<file path="src/rtl/comparator_pkg.sv">
// Shared constants for the bit-serial comparator: FSM encoding and default operand width.
// No logic here; constants only.
// Imported by comparator_serial.
package comparator_pkg;

    localparam int CMP_WIDTH = 32;

    localparam logic [1:0] S_IDLE = 2'd0;
    localparam logic [1:0] S_SCAN = 2'd1;
    localparam logic [1:0] S_DONE = 2'd2;

    typedef enum logic [1:0] {
        ST_IDLE = S_IDLE,
        ST_SCAN = S_SCAN,
        ST_DONE = S_DONE
    } state_e;

endpackage

</file>
<file path="src/rtl/cmp_bit_cell.sv">
// Single-bit compare cell: flags a differing bit pair and which side wins.
// Latency: combinational.
// Backpressure: none; pure function of its inputs.
module cmp_bit_cell (
    input  logic a_bit,
    input  logic b_bit,
    input  logic msb,
    input  logic is_signed,
    output logic differ,
    output logic a_greater
);

    assign differ = a_bit ^ b_bit;

    // The sign bit of a two's-complement operand carries negative weight, so a set bit there loses.
    assign a_greater = (msb && is_signed) ? b_bit : a_bit;

endmodule

</file>
<file path="src/rtl/comparator_serial.sv">
// Bit-serial MSB-first signed/unsigned comparator with start/done handshake and registered gt/lt/eq flags.
// Latency: 1..WIDTH cycles from accept to done, exiting on the first differing bit.
// Backpressure: start is ignored while scanning; a start in the done cycle is accepted back-to-back.
module comparator_serial
    import comparator_pkg::*;
#(
    parameter int WIDTH = CMP_WIDTH
) (
    input  logic             clk,
    input  logic             rst_n,
    input  logic             start,
    input  logic [WIDTH-1:0] a,
    input  logic [WIDTH-1:0] b,
    input  logic             is_signed,
    output logic             busy,
    output logic             done,
    output logic             out_gt,
    output logic             out_lt,
    output logic             out_eq
);

    localparam int            IW      = $clog2(WIDTH);
    localparam logic [IW-1:0] IDX_TOP = IW'(WIDTH - 1);

    state_e           state_q, state_d;
    logic [IW-1:0]    idx_q, idx_d;
    logic [WIDTH-1:0] a_q, a_d;
    logic [WIDTH-1:0] b_q, b_d;
    logic             sgn_q, sgn_d;
    logic             gt_q, gt_d;
    logic             lt_q, lt_d;
    logic             eq_q, eq_d;

    logic bit_differ;
    logic bit_a_gt;
    logic decide;
    logic accept;

    cmp_bit_cell u_cell (
        .a_bit     (a_q[idx_q]),
        .b_bit     (b_q[idx_q]),
        .msb       (idx_q == IDX_TOP),
        .is_signed (sgn_q),
        .differ    (bit_differ),
        .a_greater (bit_a_gt)
    );

    assign decide = bit_differ || (idx_q == '0);

    always_comb begin
        state_d = state_q;
        idx_d   = idx_q;
        a_d     = a_q;
        b_d     = b_q;
        sgn_d   = sgn_q;
        gt_d    = gt_q;
        lt_d    = lt_q;
        eq_d    = eq_q;
        accept  = 1'b0;

        case (state_q)
            ST_IDLE: begin
                accept = start;
            end
            ST_SCAN: begin
                if (bit_differ) begin
                    gt_d    = bit_a_gt;
                    lt_d    = ~bit_a_gt;
                    state_d = ST_DONE;
                end else if (idx_q == '0) begin
                    eq_d    = 1'b1;
                    state_d = ST_DONE;
                end else begin
                    idx_d = idx_q - 1'b1;
                end
            end
            ST_DONE: begin
                state_d = ST_IDLE;
                accept  = start;
            end
            default: begin
                state_d = ST_IDLE;
            end
        endcase

        if (accept) begin
            a_d     = a;
            b_d     = b;
            sgn_d   = is_signed;
            idx_d   = IDX_TOP;
            gt_d    = 1'b0;
            lt_d    = 1'b0;
            eq_d    = 1'b0;
            state_d = ST_SCAN;
        end
    end

    always_ff @(posedge clk) begin
        if (!rst_n) begin
            state_q <= ST_IDLE;
            idx_q   <= IDX_TOP;
            a_q     <= '0;
            b_q     <= '0;
            sgn_q   <= 1'b0;
            gt_q    <= 1'b0;
            lt_q    <= 1'b0;
            eq_q    <= 1'b0;
        end else begin
            state_q <= state_d;
            idx_q   <= idx_d;
            a_q     <= a_d;
            b_q     <= b_d;
            sgn_q   <= sgn_d;
            gt_q    <= gt_d;
            lt_q    <= lt_d;
            eq_q    <= eq_d;
        end
    end

    // busy drops in the deciding cycle, so it is high for one cycle less than the compare latency.
    assign busy   = (state_q == ST_SCAN) && !decide;
    assign done   = (state_q == ST_DONE);
    assign out_gt = gt_q;
    assign out_lt = lt_q;
    assign out_eq = eq_q;

endmodule

</file>
<file path="config.mk">
export PLATFORM = ihp-sg13g2
export DESIGN_NAME = comparator_serial
export DESIGN_NICKNAME = d
export VERILOG_FILES = /design/src/rtl/comparator_pkg.sv /design/src/rtl/cmp_bit_cell.sv /design/src/rtl/comparator_serial.sv
export SDC_FILE = /design/constraint.sdc
export NUM_CORES = 1
export LEC_CHECK = 0
export BUFFER_PORTS_ARGS = -buffer_cell sg13g2_buf_2
export CORE_MARGIN = 18
export CORE_UTILIZATION = 45
export CTS_BUF_LIST = sg13g2_buf_16
export DETAILED_ROUTE_END_ITERATION = 10
export PLACE_DENSITY = 0.69
export SKIP_CTS_REPAIR_TIMING = 1
export SYNTH_ARGS = -nofsm -noshare
export SYNTH_HDL_FRONTEND = slang
export SYNTH_SLANG_ARGS = --single-unit
</file>
<file path="constraint.sdc">
create_clock -name clk -period 2.3 [get_ports clk]
set_clock_uncertainty 0.15 [all_clocks]
set_input_delay 0.46 -clock clk [delete_from_list [all_inputs] [get_ports clk]]
set_output_delay 0.46 -clock clk [all_outputs]
set_load 0.03 [all_outputs]
</file>
# Word-level counts from Yosys, hierarchy flattened
# Index checks and enable logic that the tools add are counted.
# Widths: inputs -> output; s select.
# word_totals
elab_cells,46
out_inout_bits,5
register_bits,75
# op_classes
bitwise,6
n_addsub,1
magnitude_cmp,1
n_eq_ne,6
mux,10
n_reduce_logical,13
# ops
op,count
$bmux 1 s5,2
$lt 5x6->1 const B,1
$reduce_and 2->1,3
$reduce_and 3->1,2
$eq 5x5->1 const B,1
$logic_not 5->1,1
$mux 1,5
$not 1->1,5
$sub 5x1->5 const B,1
$mux 2,2
$ne 4x4->1 const B,1
$pmux 2 s2,1
$reduce_or 2->1,2
$ne 3x3->1 const B,1
$eq 2x1->1 const B,1
$eq 2x2->1 const B,1
$logic_and 1x1->1,2
$logic_not 2->1,1
$ne 2x2->1 const B,1
$logic_not 1->1,1
$logic_or 1x1->1,1
$xor 1x1->1,1

# Longest topological paths before layout
# Gate-level depths: netlist (run 1).
# logic_depth
ltp_word,6
mapped_depth,10
depth_no_buf,8

# Hierarchy
# Synthesis (run 1) repeated with hierarchy kept, for this count alone.
# unflattened
hier_cells,358
hier_area_um2,7495.3
# by_module_without_submodules
module,seq_area_each_um2,cells_each,instances,area_per_inst_um2
comparator_serial,3674.2,355,1,7451.7
cmp_bit_cell,0.0,3,1,43.5

# Worst setup path after synthesis (run 1)
# Ideal clock, no wire load.
# synth_path
kind,reg2out
from,register idx_q[1]
to,output busy
n_path_buf,2
required_ps,1690
t_arrival_ps,1364
path_stages_with_launch,11
slack_ps,326
cell_sequence,dfrbpq_1 buf_16 buf_16 nand3b_1 nand3_1 a221oi_1 nor3_2 or3_1 nand2_2 nand3_1 inv_1
# synth_between
elab_chain_len,6
elab_cells_between_ends,9
classes_between,4 x mux; 1 x bitwise; 4 x reduce/logical
# synth_rtl
element,line_no,source
start: declaration,comparator_serial.sv:26,"logic [IW-1:0] idx_q, idx_d;"
start signal: assignment,comparator_serial.sv:110,idx_q <= idx_d;
"$bmux 1 s5, on equally long branches","comparator_serial.sv:40, comparator_serial.sv:41",
"$mux 1, on equally long branches","comparator_serial.sv:40, comparator_serial.sv:41",
$xor 1x1->1,cmp_bit_cell.sv:13,assign differ = a_bit ^ b_bit;
$logic_or 1x1->1 *,comparator_serial.sv:48,assign decide = bit_differ || (idx_q == '0);
$logic_not 1->1 *,comparator_serial.sv:121,assign busy = (state_q == ST_SCAN) && !decide;
$logic_and 1x1->1 *,comparator_serial.sv:121,
end: declaration,comparator_serial.sv:15,"output logic busy,"
# Every way passes the cells marked *; elsewhere a longest branch is shown, timed or not. The select of a mux whose other input is x is not followed.

# Worst setup path after layout (run 1)
# Ends and elaborated chain as after synthesis.

==> results of run 1 <==
## cells in the mapped netlist (4+ instances only)
master and count:
nor2b_1 5, a221oi_1 7, buf_1 22, dfrbpq_1 75
nand2b_1 6, o21ai_1 6, a21o_1 4, nand3_1 9
buf_8 4, a21oi_1 72, nand3b_1 6, mux2_1 8
mux4_1 10, nor2_1 6, inv_1 5, nand2_1 142
## through the flow
step | instance area [sq um] | cells
6_report | 9230 | 614
2_1_floorplan | 7530 | 482
3_5_place_dp | 8270 | 579
4_1_cts | 9070 | 601
3_3_place_gp | 8270 | 579
5_1_grt | 9230 | 614
## worst max-delay path by stage
stage                      end                  start  cells past startpoint  slack [ps]
after floorplan           busy  idx_q[1]$_SDFFE_PP1P_                     10         330
after global placement    busy  idx_q[0]$_SDFFE_PP1P_                     11         130
after detailed placement  busy  idx_q[1]$_SDFFE_PP1P_                     10          90
after CTS                 busy  idx_q[1]$_SDFFE_PP1P_                     10        -140
after global routing      busy  idx_q[1]$_SDFFE_PP1P_                     10         -90
final                     busy  idx_q[1]$_SDFFE_PP1P_                     10          50
## cells in the final DEF, fill, tap and decap left out, types with 2 or more instances in the layout
cell	netlist	routed
nand2_1	142	142
buf_2	0	77
tiehi	1	75
dfrbpq_1	75	73
a21oi_1	72	72
buf_1	22	55
buf_16	2	17
inv_1	5	10
mux4_1	10	10
nand3_1	9	9
mux2_1	8	8
a221oi_1	7	7
nor2_1	6	6
nand3b_1	6	6
o21ai_1	6	6
nand2b_1	6	6
buf_8	4	6
nor2b_1	5	5
a21o_1	4	4
nor2b_2	2	2
and3_1	2	2
nand4_1	2	2
or2_1	2	2
dfrbpq_2	0	2
## cell families (layout without fill, tap and decap cells)
logic type | count (synthesis) | count (layout) | share of synthesized area [%]
AND/OR/NAND/NOR | 191 | 191 | 22.0
AO/OA/AOI/OAI | 89 | 89 | 12.3
flip-flops | 75 | 75 | 52.6
buffers and inverters | 33 | 165 | 5.32
multiplexers | 18 | 18 | 7.53
other | 1 | 75 | 0.104
XOR/XNOR | 1 | 1 | 0.208
## cell type report
class / instances / share of cell area (%)
Clock buffer: 17 / 8.36
Clock inverter: 5 / 0.295
Inverter: 5 / 0.295
Multi-Input combinational cell: 299 / 31.9
Sequential cell: 75 / 39.9
Tie cell: 75 / 5.90
Timing Repair Buffer: 138 / 13.4
## per-layer routing
layer | global-route usage [%] | wire length, um | vias to the layer above
Metal5 | 0 | 6 | -
Metal4 | 0 | 157 | 2
Metal3 | 11.4 | 5830 | 30
Metal2 | 18.3 | 7540 | 1429
Metal1 | - | - | 1797
## worst max-delay path: stages (launching register included)
cell	delay, ps
dfrbpq_2	260
buf_8	120
mux4_1	220
nand2b_1	40
nand4_1	120
and4_2	150
or3_1	160
nand2_2	40
nand3_1	140
inv_1	60
buf_2	120
## power by group
part           switching, mW  internal [mW]  total, mW
Clock                  0.429           1.07       1.50
Combinational          0.134          0.116      0.250
Sequential            0.0299           1.85       1.88
Total                  0.594           3.03       3.63
## registers in the layout, summed over array words and instances, names as in the netlist
name,flops
a_q,32
b_q,32
idx_q,5
out_eq,1
out_gt,1
out_lt,1
sgn_q,1
state_q,2
==> reports/metrics.csv, run 1 <==
metric,value,unit
placementRows,32,
cp.required,1690,ps
gp_congestion,0.505,
cp-end-kind,output pin,
clk_latency,210,ps
dp_hpwl,11000,um
synth_cell_types,31,
ys_top_cells_by_area,"dfrbpq_1 53%, nand2_1 15%, a21oi_1 9.3%, mux4_1 5.5%, buf_1 2.3%",
worstMarginPinSlew,498,ps
peakVddDrop,4.96,mV
violations,max-fanout violations,
via_per_inst,5.31,
grt_antenna_before_repair,0,
cts_buffer_depth,2,
grt_pass1_wl,21400,um
r2r_start,idx_q[1]$_SDFFE_PP1P_,
total_power,3.63,mW
regArea,3680,sq um
diodes,0,
cp_max_fo,8,
finalMaxSlewViolations,0,
ys_warn_count,1,
finalCritPeriodShare,98.0,%
clock.fmax,444,MHz
hold_end,out_eq$_SDFFE_PP0P_,
multi_input_area,2940,sq um
fin_util,61.4,%
synthCells,408,
ys_ff_latch,75,
fillers,773,
die_area,25800,sq um
start_util,46.5,%
n_tap_cell,0,
avgSynthCellArea,17.1,sq um
die_h,161,um
worstHoldPathType,register to register,
p_per_area,393,nW/um^2
ios,73,
hold_violations,0,
die_w,161,um
core_area,15000,sq um
syn_area,6990,sq um
cts_buffers,17,
clock_sinks,75,
drive_gt1_share,17.8,%
worst-setup-path-type,register to output pin,
dpl_worst_slack,89.6,ps
worst_setup_path_start_kind,register,
io_buffers,72,
post_drt_wl_per_cell,22.1,um
cap_violations,0,
grt_max_degree,17,
ff2ff_path_depth,10,
drt-total-wl,13500,um
grt_pass1_vias,3438,
whs_path_depth,2,
setup_viol,0,
clock-root-buffer,buf_16,
path_clk_slew,20,ps
synthToLayoutAreaGrowth,32.0,%
timing.hold.ws,139,ps
drv_fanout,1,
overflow,0,
via_count,3258,
outcome,"finished, violations left",
reg2reg_setup_slack,510,ps
cp.arrival,1640,ps
synth_top_area_share,52.6,%
min_from,out_eq$_SDFFE_PP0P_,
rsz0062_at_grt,true,
ys_seq_area_share,52.6,%
nets,679,
htreeDepth,4,
ant_nets,0,
drt_iter0_markers,122,
power.leakage,424,nW
max_slew_margin,80.1,%
period_minus_slack,2250,ps
drc,0,
grtUsageTotal,7.21,%
setup_ws,46.9,ps
worst_r2r_endpoint,idx_q[4]$_SDFFE_PP1P_,
synth_largest_area_cell,dfrbpq_1,
setup_tns,0,ps
synth_ff_type,dfrbpq_1,
dr.pass1.iters,4,
cts_tree,built,
Note: power is estimated with default switching activity, not from simulation.
==> inputs of run 2 (changes only) <==
--- a/config.mk
+++ b/config.mk
@@ -7,10 +7,10 @@
 export LEC_CHECK = 0
 export BUFFER_PORTS_ARGS = -buffer_cell sg13g2_buf_2
 export CORE_MARGIN = 18
-export CORE_UTILIZATION = 45
+export CORE_UTILIZATION = 56
 export CTS_BUF_LIST = sg13g2_buf_16
 export DETAILED_ROUTE_END_ITERATION = 10
-export PLACE_DENSITY = 0.69
+export PLACE_DENSITY = 0.83
 export SKIP_CTS_REPAIR_TIMING = 1
 export SYNTH_ARGS = -nofsm -noshare
 export SYNTH_HDL_FRONTEND = slang
==> run 2 against run 1 <==
  * The run still ends with max-fanout violations unresolved
  * Core utilization up 13 points
  * Sequential power is essentially flat
  * Highest routed layer unchanged
  * Non-clock buffer count shrank 13
==> reports/metrics.csv, run 2 (same netlist as run 1, synthesis figures left out) <==
metric,value,unit
reg_top3,"a_q: 32 flops, b_q: 32 flops, idx_q: 5 flops",
io_buffers,72,
worstHoldPathType,register to register,
drt-total-wl,14200,um
drt_iter0_markers,203,
path_clk_slew,20,ps
clk_latency,210,ps
via_per_inst,5.65,
layout_commonest_cell,nand2_1,
violations,max-fanout violations,
finalCritPeriodShare,97.1,%
reg2reg_setup_slack,520,ps
finalInstanceArea,9130,sq um
timing.hold.ws,136,ps
ant_nets,0,
cp.required,1690,ps
gp_congestion,0.523,
dr.pass1.iters,4,
hold_violations,0,
grtUsageTotal,9.05,%
fin_util,74.8,%
cts_buffers,17,
cts_tree,built,
setup_ws,66.9,ps
placementRows,29,
fillers,516,
r2r_start,idx_q[0]$_SDFFE_PP1P_,
setup_viol,0,
nets,666,
min_from,out_eq$_SDFFE_PP0P_,
synthToLayoutAreaGrowth,30.5,%
peakVddDrop,5.30,mV
period_minus_slack,2230,ps
finalMaxSlewViolations,0,
grt_pass1_wl,22000,um
dp_cells,572,
die_area,21800,sq um
via_count,3393,
die_h,148,um
cp_max_fo,7,
multi_input_area,2940,sq um
slowest_stage,dfrbpq_2,
die_w,148,um
total_power,3.62,mW
cap_violations,0,
clock_sinks,75,
drc,0,
p_per_area,396,nW/um^2
n_tap_cell,0,
cp-end-kind,output pin,
core_area,12200,sq um
outcome,"finished, violations left",
clock-root-buffer,buf_16,
cts_buffer_depth,2,
crit_chain,buf_8 -> nor2b_2 -> a221oi_1 -> o21ai_1 -> and4_2 -> o21ai_1 -> nand2_2 -> nand3_1 -> inv_1 -> buf_4,
clock.fmax,448,MHz
diodes,0,
mostFrequentLayoutCells,"142 x nand2_1, 75 x tiehi, 74 x buf_2",
cpMostUsedCell,o21ai_1,
dpl_worst_slack,129,ps
overflow,0,
start_util,57.3,%
power.leakage,259,nW
drv_fanout,1,
slowest_delay,250,ps
regArea,3680,sq um
worst-setup-path-type,register to output pin,
layoutNonFillerInstCount,601,
grt_max_degree,17,
critical_path.startpoint,idx_q[1]$_SDFFE_PP1P_,
cp.arrival,1620,ps
htreeDepth,4,
worst_setup_path_start_kind,register,
grt_antenna_before_repair,0,
post_drt_wl_per_cell,23.5,um
setup_tns,0,ps
placed_area,8200,sq um
drive_gt1_share,18.0,%
max_slew_margin,81.7,%
ios,73,
ff2ff_path_depth,10,
whs_path_depth,2,
dp_hpwl,11100,um
worstMarginPinSlew,460,ps
grt_pass1_vias,3496,
run 2: cell types whose count changed in the layout (fill, tap and decap cells not counted), sizes merged:
cell	delta
buf	-13
run 2: metal layers:
metal / wire length, um / track usage, % / vias to the layer above
Metal5: 2 / 0 / -
Metal3: 5640 / 13.3 / 139
Metal2: 7580 / 23.7 / 1480
Metal1: - / - / 1772
Metal4: 934 / 0.468 / 2
run 2: area by class of cell:
cell class	instances	area share (%)
sequential	75	40.3
multi-input combinational	299	32.2
timing repair buffer	125	12.5
clock buffer	17	8.45
tie	75	5.96
clock inverter	5	0.298
inverter	5	0.298
run 2: final timing paths:
path / endpoint
hold / removal: out_eq$_SDFFE_PP0P_
hold reg to reg: out_eq$_SDFFE_PP0P_
setup reg to reg: out_lt$_SDFFE_PP0P_
setup / recovery: busy
run 2: critical path: cells and delay by family (launching register included):
family | cells | cell delay [ps]
simple gates | 4 | 540
compound gates | 3 | 350
buf+inv | 3 | 290
flops | 1 | 250
run 2: report_power, final:
part           internal, mW  switching, mW
combinational         0.110          0.137
sequential             1.85         0.0312
clock                  1.07          0.421
